==> src/rtl/demux_load_ctrl.sv <==
// demux_load_ctrl: sequences one input frame into a 16-entry neuron input bank.
// Words from a valid/ready stream are written one per cycle through the bank's
// 1-to-16 enable demux. After N_WORDS writes the neuron array is kicked with a
// one-cycle layer_start. The block then waits for layer_done and pulses frame_done.
module demux_load_ctrl #(
  parameter int WIDTH   = 16,
  parameter int N_WORDS = 16   // 1..16
) (
  input  logic             clk,
  input  logic             rst,
  input  logic             start,
  input  logic             abort,
  input  logic             in_valid,
  input  logic [WIDTH-1:0] in_data,
  output logic             in_ready,
  output logic [3:0]       wr_sel,
  output logic             wr_en,
  output logic [WIDTH-1:0] wr_data,
  output logic             layer_start,
  input  logic             layer_done,
  output logic             busy,
  output logic             frame_done
);

  typedef enum logic [2:0] {
    S_IDLE,
    S_LOAD,
    S_FIRE,
    S_WAIT,
    S_DONE
  } state_t;

  localparam logic [3:0] LAST_IDX = 4'(N_WORDS - 1);

  state_t     state, state_nxt;
  logic [3:0] idx;
  logic       accept;

  // Handshake and status are pure decodes of the state.
  assign in_ready = (state == S_LOAD);
  assign busy     = (state != S_IDLE);
  // A word offered in the same cycle as abort is dropped.
  assign accept   = in_valid & in_ready & ~abort;

  // State register.
  always_ff @(posedge clk) begin
    if (rst) state <= S_IDLE;
    else     state <= state_nxt;
  end

  // Next-state logic; abort overrides every transition.
  always_comb begin
    state_nxt = state;
    if (abort) begin
      state_nxt = S_IDLE;
    end else begin
      case (state)
        S_IDLE: if (start) state_nxt = S_LOAD;
        S_LOAD: if (accept && idx == LAST_IDX) state_nxt = S_FIRE;
        S_FIRE: state_nxt = S_WAIT;
        S_WAIT: if (layer_done) state_nxt = S_DONE;
        S_DONE: state_nxt = S_IDLE;
        default: state_nxt = S_IDLE;
      endcase
    end
  end

  // Write index: cleared at frame start and abort, and after the last word.
  always_ff @(posedge clk) begin
    if (rst || abort) begin
      idx <= '0;
    end else if (state == S_IDLE && start) begin
      idx <= '0;
    end else if (accept) begin
      idx <= (idx == LAST_IDX) ? 4'd0 : idx + 4'd1;
    end
  end

  // Registered bank-side and array-side outputs.
  // wr_sel and wr_data hold between writes.
  always_ff @(posedge clk) begin
    if (rst) begin
      wr_en       <= 1'b0;
      wr_sel      <= '0;
      wr_data     <= '0;
      layer_start <= 1'b0;
      frame_done  <= 1'b0;
    end else begin
      wr_en       <= accept;
      layer_start <= ~abort & (state == S_FIRE);
      frame_done  <= ~abort & (state == S_WAIT) & layer_done;
      if (accept) begin
        wr_sel  <= idx;
        wr_data <= in_data;
      end
    end
  end

endmodule

==> config.mk <==
export PLATFORM = ihp-sg13g2
export DESIGN_NAME = demux_load_ctrl
export DESIGN_NICKNAME = d
export VERILOG_FILES = /design/src/rtl/demux_load_ctrl.sv
export SDC_FILE = /design/constraint.sdc
export NUM_CORES = 1
export LEC_CHECK = 0
export ABC_CLOCK_PERIOD_IN_PS = 1100
export BUFFER_PORTS_ARGS = -buffer_cell sg13g2_buf_2
export CAP_MARGIN = 20
export CORE_MARGIN = 24
export CORE_UTILIZATION = 45
export CTS_BUF_LIST = sg13g2_buf_4 sg13g2_buf_8 sg13g2_buf_16
export CTS_CLUSTER_SIZE = 4
export DETAILED_ROUTE_END_ITERATION = 10
export PLACE_DENSITY_LB_ADDON = 0.1
export SLEW_MARGIN = 25
export SYNTH_ARGS = -nofsm -noshare
export SYNTH_HDL_FRONTEND = slang
export SYNTH_SLANG_ARGS = --single-unit
==> constraint.sdc <==
create_clock -name clk -period 1.1 [get_ports clk]
set_input_delay 0 -clock clk [delete_from_list [all_inputs] [get_ports clk]]
set_output_delay 0 -clock clk [all_outputs]
set_load 0.005 [all_outputs]
======== Word-level counts from Yosys, hierarchy flattened ========
Index checks and enable logic that the tools add are counted.
storage, ports and cells
  logic and storage cells ................. 34
  bits in registers ....................... 30
  bits of input ports ..................... 22
  output and inout port bits .............. 25
cells by class
  multiplexer cells ....................... 5
  bitwise gates (word level) .............. 6
  add/subtract/negate cells ............... 1
  reductions and logical operators ........ 8
  equal/unequal tests ..................... 7
operator list
  cell                   count
  $pmux W3 S4            1
  $mux W3                3
  $eq A3 B2 Y1 const B   2
  $and A1 B1 Y1          5
  $add A4 B1 Y4 const B  1
  $eq A4 B4 Y1 const B   1
  $mux W4                1
  $ne A2 B2 Y1 const B   2
  $reduce_or A2 Y1       2
  $eq A3 B1 Y1 const B   1
  $logic_not A3 Y1       1
  $reduce_and A3 Y1      1
  $reduce_bool A3 Y1     1
  $logic_and A1 B1 Y1    2
  $ne A2 B1 Y1 const B   1
  $logic_or A1 B1 Y1     1
  $not A1 Y1             1

======== Longest topological paths before layout ========
Gate-level depths: netlist of the first run.
  depth in word-level cells ............... 6
  depth in mapped cells ................... 6
  mapped depth without buffers ............ 4

======== Worst setup path after synthesis of the first run ========
Ideal clock, no wire load.
  path kind ............................... register to register
  start ................................... reg state[2]
  end ..................................... reg idx[0]
  data arrival time ....................... 0.679 ns
  period minus slack after synthesis ...... 0.799 ns
  slack ................................... 0.301 ns
  stages on the path, launching flop included .. 6
  cell sequence ........................... dfrbpq_1 nor2_2 and3_1 buf_8 xnor2_1 nor2_1
on the way
  word-level cells in the longest chain between the ends .. 3
  elaborated cells between the ends (all ways) .. 6
RTL lines
  element                                               line    RTL
  from (decl)                                           35      state_t state, state_nxt;
  from (signal assigned)                                48      else state <= state_nxt;
  $eq A3 B1 Y1 or $logic_not A3 Y1 (tied branches)      40, 72
  $and A1 B1 Y1 or $logic_and A1 B1 Y1 (tied branches)  43, 72
  $and A1 B1 Y1 or $reduce_or A2 Y1 (tied branches)     n/a
  to (signal assigned)                                  75      idx <= (idx == LAST_IDX) ? 4'd0 : idx + 4'd1;
  to (decl)                                             36      logic [3:0] idx;
Several ways; a longest one is shown, not always the timed one.
A chain may end at the register's enable or synchronous reset.

======== Worst setup path in the final report of the first run ========
  start ................................... reg state[2]
  end ..................................... reg wr_data[6]
on the way
  word-level cells in the longest chain between the ends .. 3
RTL lines
  element                      line  RTL
  $eq A3 B1 Y1                 40    assign in_ready = (state == S_LOAD);
  $and A1 B1 Y1 (2 in series)  43    assign accept = in_valid & in_ready & ~abort;
  to (signal assigned)         94    wr_data <= in_data;
  to (decl)                    18    output logic [WIDTH-1:0] wr_data,
Every way passes these cells.

==> results.ini, run 1 <==
[clock_tree]
cts_made_buffers=9
clock-sinks=30
clock_latency_ps=210
clockBufferDepth=2
htreeDepth=3
cts_tree=done
root_buffer=buf_4
cts.reportedPaths.clkPinSlew_ps=40

[setup_path]
required_ps=1180
cp_max_fo=8
path_delay_family=simple AND/OR/NAND/NOR gates
crit_chain=nor2_2 > and3_1 > buf_1 > nand2_1 > a21oi_1
start_kind=flop
cp.arrival_ps=1070
max_stage_delay_ps=230
end_kind=flop
cp_slowest_cell=dfrbpq_1
crit_buf_inv=1
reg2reg_slack_ps=110
crit_type=reg2reg

[sta]
max_freq_mhz=1010
tightest_slew_ps=186
grt_setup_unrepaired=false
finalMaxSlewViolations=0
timing.final.crit_share=0.899
drv_fanout=0
setup_tns_ps=0
fin_crit_ps=989
finalSetupViolCount=0
hold_viol=0
slew_headroom=0.926
finClkSkew_ps=1.77

[pwr]
finalPower_w=0.00217
p_leak_nw=114
internal_power_w=0.00186
power_frac_seq=0.685
swShare=0.143
powerDensity_nw_per_um2=627
vdd_drop_max_uv=6270
combPwrFrac=0.058
p_clk_frac=0.257
power_switching_w=0.000311

[synth]
synth_top_area_share=0.606
yosysSeqAreaShare=0.606
yosys.area.top_type=dfrbpq_1
synth.avg_cell_area_um2=17.8
netlist_area_um2=2420
syn_inst=136
yosys.cell_types.count=25
ys.warnings.count=1
ys_top_cells_by_area=dfrbpq_1 (61%), nand2_1 (13%), a21oi_1 (9.0%)
synth_seq_cells=30

[routing]
via_per_inst=4.79
ant_nets=0
drc=0
dr_total_vias=1163
wl_per_cell_um=21.0
drt_iter0_markers=53
dr.pass1.iters=4
routed_wirelength_um=5090

[floorplan]
start_util=0.488
die_w_um=121
die-height_um=121
ios=47
rows=18
dieArea_um2=14700
coreArea_um2=4960
num_tap_cells=0

[grt]
grt_pass1_vias=1187
grt_overflow=0
antenna_found_initial=0
grt_max_degree=9
grt_pass1_wl_um=7740
grt_util_all_layers=0.0501

[cells_and_area]
fin_area_um2=3470
num-fill-cells=245
final_common_cell=buf_2
drive_gt1_frac=0.239
mostFrequentLayoutCells=buf_2 (46), nand2_1 (42), dfrbpq_1 (30), tiehi (30), a21oi_1 (24)
areaGrowthSynthToFinish_pct=43.1
final_nets=265
antennaDiodeCount=0

[run_status]
status=completed

[worst_hold_path]
hp-class=in2reg

[place]
dp_hpwl_um=4010
gp_congestion=0.531
dpl-instance-area_um2=3000
io_buffers=46

[run]
drv_cap=0

==> power groups by stage <==
stage | logic (W) | registers [W] | clock network [W]
2_1_floorplan | 0.0000427 | 0.00151 | 0
3_3_place_gp | 0.0000788 | 0.00151 | 0
3_5_place_dp | 0.0000806 | 0.00151 | 0
4_1_cts | 0.000122 | 0.00149 | 0.000575
5_1_grt | 0.000137 | 0.00149 | 0.000623
6_report | 0.000125 | 0.00149 | 0.000558
==> layout make-up <==
type | instances | area [um^2] | share of cell area
Tie cell | 30 | 218 | 0.0628
Multi-Input combinational cell | 94 | 815 | 0.235
Sequential cell | 30 | 1470 | 0.424
Clock inverter | 2 | 10.9 | 0.00314
Clock buffer | 9 | 131 | 0.0377
Inverter | 2 | 10.9 | 0.00314
Timing Repair Buffer | 76 | 815 | 0.235
==> per-layer routing <==
layer	part of all wire	global-route usage	vias up	wire, um
Metal5	0	0	-	0
Metal4	0.012	0	0	59
Metal3	0.41	0.0737	23	2100
Metal2	0.58	0.134	484	2930
Metal1	-	-	656	-
==> registers in the layout, summed over array words and instances (netlist names) <==
| name | cells |
|---|---|
| wr_data | 16 |
| idx | 4 |
| wr_sel | 4 |
| state | 3 |
| frame_done | 1 |
| layer_start | 1 |
| wr_en | 1 |
==> worst register-to-register path: stages (launching register included) <==
cell and delay [ps]:
dfrbpq_1 230, nor2_2 120, and3_1 160, buf_1 170, nand2_1 90, a21oi_1 90
==> kinds of logic (layout without fill, tap and decap cells) <==
family          count (synthesis)  after routing  synth area share
compound gates                 26             26            0.0988
buf+inv                        11             89            0.0546
flops                          30             30             0.606
simple gates                   65             65             0.219
other cells                     1             30           0.00299
xor+xnor                        3              3            0.0180
==> cell usage after synthesis <==
library cell / number
nand4_1: 3
nand2b_1: 1
or3_1: 1
nor2_1: 5
inv_1: 2
buf_8: 2
nor4_1: 3
buf_4: 3
nor2b_2: 1
nor3_1: 2
a21o_1: 1
and3_1: 2
and2_1: 1
or2_1: 1
tiehi: 1
xor2_1: 2
nand2_1: 42
buf_1: 3
o21ai_1: 1
nand3_1: 2
xnor2_1: 1
buf_2: 1
nor2_2: 1
dfrbpq_1: 30
a21oi_1: 24
==> path summary, 6_finish.rpt <==
kind | start | to | cells after the start
setup / recovery | state[2] | wr_data[6] | 5
hold / removal | abort | state[1] | 4
setup reg to reg | state[2] | wr_data[6] | 5
hold reg to reg | wr_sel[0] | wr_sel[0] | 2
==> stage by stage <==
| stage | setup WS (ps) | utilization | std cells | hold slack, ps |
|---|---|---|---|---|
| final | 111 | 0.699 | 243 | 56.1 |
| after global routing | 8.49 | 0.699 | 243 | 57.1 |
| after floorplan | 301 | - | 165 | 52.7 |
| after CTS | 56.2 | 0.694 | 241 | 52.4 |
| after detailed placement | 66.5 | 0.603 | 211 | 177 |
| after global placement | 128 | 0.603 | 211 | 170 |
==> timing repair <==
item                                   in CTS  in global routing
setup buffers                               0                  2
setup endpoints to repair                   0                 18
gates resized for setup                     0                  0
hold buffers                               19                  0
endpoints found under the hold margin      21                  0
(Power assumes the default switching activity.)
==> run 2, diff against run 1 <==
--- a/config.mk
+++ b/config.mk
@@ -10,10 +10,11 @@
 export CAP_MARGIN = 20
 export CORE_MARGIN = 24
 export CORE_UTILIZATION = 45
-export CTS_BUF_LIST = sg13g2_buf_4 sg13g2_buf_8 sg13g2_buf_16
+export CTS_BUF_LIST = sg13g2_buf_16
 export CTS_CLUSTER_SIZE = 4
 export DETAILED_ROUTE_END_ITERATION = 10
 export PLACE_DENSITY_LB_ADDON = 0.1
+export RECOVER_POWER = 25
 export SLEW_MARGIN = 25
 export SYNTH_ARGS = -nofsm -noshare
 export SYNTH_HDL_FRONTEND = slang
==> run 2 against run 1 <==
Against the previous run:
- setup slack gained 1.4 ps
- via count shrank 7.3%
- first-iteration DRC count grew 13%
- worst hold slack lost 40 ps
- cell count shrank 7.8%
- sequential power is essentially flat
- largest cell class unchanged
==> results.ini, run 2 (synthesis results as in run 1) <==
[setup_path]
required_ps=1120
cp.arrival_ps=1010
reg2reg_depth=5
crit_type=reg2reg
reg2reg_from=state[2]
start_kind=flop
rr_endpoint=wr_data[6]
cp_max_fo=8
critical_path.endpoint=wr_data[6]
crit_start=state[2]
reg2reg_slack_ps=110
end_kind=flop

[cells_and_area]
final_nets=246
areaGrowthSynthToFinish_pct=40.8
largest-register=wr_data
num-fill-cells=257
mostFrequentLayoutCells=nand2_1 (42), buf_2 (33), dfrbpq_1 (30), tiehi (30), a21oi_1 (24)
top_regs=wr_data: 16 flops, idx: 4 flops, wr_sel: 4 flops
antennaDiodeCount=0
largest_register_ff_count=16
final_common_cell=nand2_1
fin_area_um2=3410
drive_gt1_frac=0.201

[floorplan]
coreArea_um2=4960
start_util=0.488
die_w_um=121
num_tap_cells=0
dieArea_um2=14700
die-height_um=121
ios=47
rows=18

[place]
dpl-instance-area_um2=3000
dp_hpwl_um=4010
io_buffers=46
gp_congestion=0.531

[sta]
tightest_slew_ps=192
finClkSkew_ps=1.79
drv_fanout=0
finalMaxSlewViolations=0
timing.final.crit_share=0.898
max_freq_mhz=1010
finalSetupViolCount=0
fin_crit_ps=988
setup_tns_ps=0
hold_viol=0
grt_setup_unrepaired=false
slew_headroom=0.923

[routing]
routed_wirelength_um=4930
drt_iter0_markers=60
dr.pass1.iters=5
wl_metal3_um=2040
drt-metal2-wl_um=2870
wl_per_cell_um=22.0
drc=0
dr_wl_metal4_um=18
ant_nets=0
dr_total_vias=1078
via_per_inst=4.81

[clock_tree]
clock-sinks=30
cts_tree=done
cts_made_buffers=9
root_buffer=buf_16
clockBufferDepth=2
clock_latency_ps=160
cts.reportedPaths.clkPinSlew_ps=20
htreeDepth=3

[pwr]
finalPower_w=0.00316
powerDensity_nw_per_um2=925
p_leak_nw=117
vdd_drop_max_uv=6350

[grt]
grt_max_degree=9
grt_overflow=0
antenna_found_initial=0
grt_pass1_wl_um=7450
grt_util_all_layers=0.0488
grt_pass1_vias=1134

[worst_hold_path]
hp-class=in2reg

[run_status]
status=completed

[run]
drv_cap=0

-- run 2: cell type report --
class	instances	area [um^2]	share of cell area
Clock buffer	9	408	0.120
Clock inverter	2	10.9	0.00319
Tie cell	30	218	0.0638
Inverter	2	10.9	0.00319
Multi-Input combinational cell	94	815	0.239
Sequential cell	30	1470	0.431
Timing Repair Buffer	57	481	0.141
-- run 2: metal layers --
layer	vias to the layer above	part of all wire	track usage
Metal5	-	0	0
Metal4	0	0.0037	0
Metal3	10	0.41	0.0729
Metal2	443	0.58	0.129
Metal1	625	-	-
-- run 2: power by group --
| group | internal, W | switching (W) | total [W] |
|---|---|---|---|
| Clock | 0.00119 | 0.000388 | 0.00158 |
| Combinational | 0.0000357 | 0.0000481 | 0.0000839 |
| Sequential | 0.00149 | 0.00000305 | 0.00150 |
| Total | 0.00272 | 0.000440 | 0.00316 |
-- run 2: per-stage QoR --
| stage | utilization | instances | hold WS, ps | worst slack (ps) |
|---|---|---|---|---|
| 6_report | 0.688 | 224 | 16.2 | 112 |
| 4_1_cts | 0.688 | 222 | 4.00 | 45.9 |
| 5_1_grt | 0.688 | 224 | 10.5 | 13.6 |
| 3_3_place_gp | 0.603 | 211 | 170 | 128 |
| 2_1_floorplan | - | 165 | 52.7 | 301 |
| 3_5_place_dp | 0.603 | 211 | 177 | 66.5 |
-- run 2: worst max-delay path: stages, from the launching register on --
cell and delay, ps:
dfrbpq_1 220, nor2_2 120, and3_1 170, buf_1 180, nand2_1 90, a21oi_1 90
-- run 2: worst min-delay path by stage --
stage / end / depth (start not counted) / slack (ps) / startpoint
final: wr_data[2] / 3 / 20 / in_data[2]
after global routing: wr_data[2] / 3 / 10 / in_data[2]
after CTS: wr_data[2] / 3 / 4 / in_data[2]
after detailed placement: wr_data[2] / 3 / 180 / in_data[2]
after global placement: wr_data[4] / 3 / 170 / in_data[4]
after floorplan: wr_sel[1] / 1 / 50 / rst
-- run 2: repair_timing --
action | 4_1_cts | 5_1_grt
gates resized for setup | 0 | 0
setup endpoints to repair | 0 | 16
hold buffers | 0 | 0
setup buffers | 0 | 2
==> run 3, diff against run 2 <==
--- a/config.mk
+++ b/config.mk
@@ -5,14 +5,17 @@
 export SDC_FILE = /design/constraint.sdc
 export NUM_CORES = 1
 export LEC_CHECK = 0
-export ABC_CLOCK_PERIOD_IN_PS = 1100
+export ABC_CLOCK_PERIOD_IN_PS = 1300
 export BUFFER_PORTS_ARGS = -buffer_cell sg13g2_buf_2
 export CAP_MARGIN = 20
+export CELL_PAD_IN_SITES_DETAIL_PLACEMENT = 1
+export CELL_PAD_IN_SITES_GLOBAL_PLACEMENT = 1
 export CORE_MARGIN = 24
-export CORE_UTILIZATION = 45
+export CORE_UTILIZATION = 43
 export CTS_BUF_LIST = sg13g2_buf_16
 export CTS_CLUSTER_SIZE = 4
 export DETAILED_ROUTE_END_ITERATION = 10
+export MAX_ROUTING_LAYER = Metal4
 export PLACE_DENSITY_LB_ADDON = 0.1
 export RECOVER_POWER = 25
 export SLEW_MARGIN = 25
==> constraint.sdc (replaced) <==
create_clock -name clk -period 1.3 [get_ports clk]
set_input_delay 0 -clock clk [delete_from_list [all_inputs] [get_ports clk]]
set_output_delay 0 -clock clk [all_outputs]
set_load 0.005 [all_outputs]
==> run 3 against run 2 <==
Against the previous run:
- core utilization down 5.8 points
- worst hold slack lost 1.9 ps
- via count is 4.9% higher
- power is 15% lower
- final area fell by 0.80%
==> results.ini, run 3 (synthesis results as in run 1) <==
[floorplan]
start_util=0.451
die-height_um=123
coreArea_um2=5380
die_w_um=123
rows=19
ios=47
num_tap_cells=0
dieArea_um2=15100

[setup_path]
end_kind=flop
crit_type=reg2reg
cp.arrival_ps=1100
cp_max_fo=8
path_delay_family=simple AND/OR/NAND/NOR gates
cp_slowest_cell=and3_1
crit_chain=nor2_2 > and3_1 > buf_1 > nand2_1 > a21oi_1
crit_buf_inv=1
required_ps=1320
rr_endpoint=wr_data[15]
reg2reg_from=state[2]
reg2reg_slack_ps=220
start_kind=flop
max_stage_delay_ps=260
reg2reg_depth=5

[cells_and_area]
largest_register_ff_count=16
top_regs=wr_data: 16 flops, idx: 4 flops, wr_sel: 4 flops
num-fill-cells=378
fin_area_um2=3390
final_util=0.630
antennaDiodeCount=0
areaGrowthSynthToFinish_pct=39.7
final_common_cell=nand2_1
largest-register=wr_data
mostFrequentLayoutCells=nand2_1 (42), buf_2 (34), dfrbpq_1 (30), tiehi (30), a21oi_1 (24)
final_nets=243
drive_gt1_frac=0.204
final_cells=221

[clock_tree]
clock-sinks=30
cts_made_buffers=9
clock_latency_ps=160
root_buffer=buf_16
post_cts_resized=0
cts_setup_buffers=0
htreeDepth=3
clockBufferDepth=2
cts-hold-fix-buffers=0
cts_tree=done
cts.reportedPaths.clkPinSlew_ps=20

[place]
gp_congestion=0.667
dpl-instance-area_um2=2990
io_buffers=46
dp_cells=210
dp_hpwl_um=4350

[sta]
finClkSkew_ps=1.71
fin_crit_ps=1080
setup_tns_ps=0
grt_setup_unrepaired=false
max_freq_mhz=928
timing.final.crit_share=0.829
finalMaxSlewViolations=0
hold_slack_ps=14.3
finalSetupViolCount=0
drv_fanout=0
tightest_slew_ps=220
slew_headroom=0.912
hold_viol=0

[routing]
routed_wirelength_um=5470
drc=0
via_per_inst=5.12
wl_per_cell_um=24.8
ant_nets=0
dr.pass1.iters=4
dr_total_vias=1131
drt_iter0_markers=44

[grt]
grt_util_all_layers=0.0734
grt_pass1_wl_um=8800
antenna_found_initial=0
grt_overflow=0
grt_max_degree=9
grt_pass1_vias=1255

[pwr]
powerDensity_nw_per_um2=791
p_leak_nw=117
vdd_drop_max_uv=5020

[run_status]
status=completed

[worst_hold_path]
hp-start=in_data[8]
min_to=wr_data[8]
hp-class=in2reg
hold_depth=3

[run]
drv_cap=0

[run 3: cell types whose count changed in the layout (fill, tap and decap cells not counted)]
cell and delta:
buf_4 -1, buf_2 +1, buf_1 -3
[run 3: power by group]
group	total, W	internal (W)	switching [W]
clock network	0.00134	0.00101	0.000334
registers	0.00127	0.00126	0.00000254
logic	0.0000718	0.0000295	0.0000423
[run 3: cell type report]
cell class / instances / area, um^2 / share of cell area
flip-flops and latches: 30 / 1470 / 0.434
inverters: 2 / 10.9 / 0.00322
clock inverters: 2 / 10.9 / 0.00322
multi-input cells: 94 / 815 / 0.241
tie cells: 30 / 218 / 0.0643
repair buffers: 54 / 454 / 0.134
clock buffers: 9 / 408 / 0.121
[run 3: worst max-delay path by stage]
stage	slack, ps	cells past startpoint	end	start
global placement	300	5	wr_data[0]	state[2]
detailed placement	240	5	wr_data[7]	state[2]
finish	220	5	wr_data[15]	state[2]
floorplan	500	5	idx[0]	state[2]
global route	120	5	wr_data[15]	state[2]
CTS	230	5	wr_data[15]	state[2]
[run 3: worst reg2reg max path: cells and delay by family, from the launching register on]
| kind | cells | stage delay (ps) |
|---|---|---|
| and+or+nand+nor | 3 | 460 |
| AOI/OAI and AO/OA | 1 | 80 |
| DFF | 1 | 220 |
| buffers and inverters | 1 | 180 |
[run 3: through the flow]
stage | setup slack [ps] | power, W
after floorplan | 501 | 0.00131
final | 222 | 0.00268
after detailed placement | 245 | 0.00134
after CTS | 229 | 0.00270
after global placement | 305 | 0.00134
after global routing | 118 | 0.00276
[run 3: metal layers]
layer / up-vias / global-route usage / wire [um]
Metal5: - / - / 0
Metal2: 505 / 0.142 / 3230
Metal3: 8 / 0.0770 / 2190
Metal4: 0 / 0 / 45
Metal1: 618 / - / -
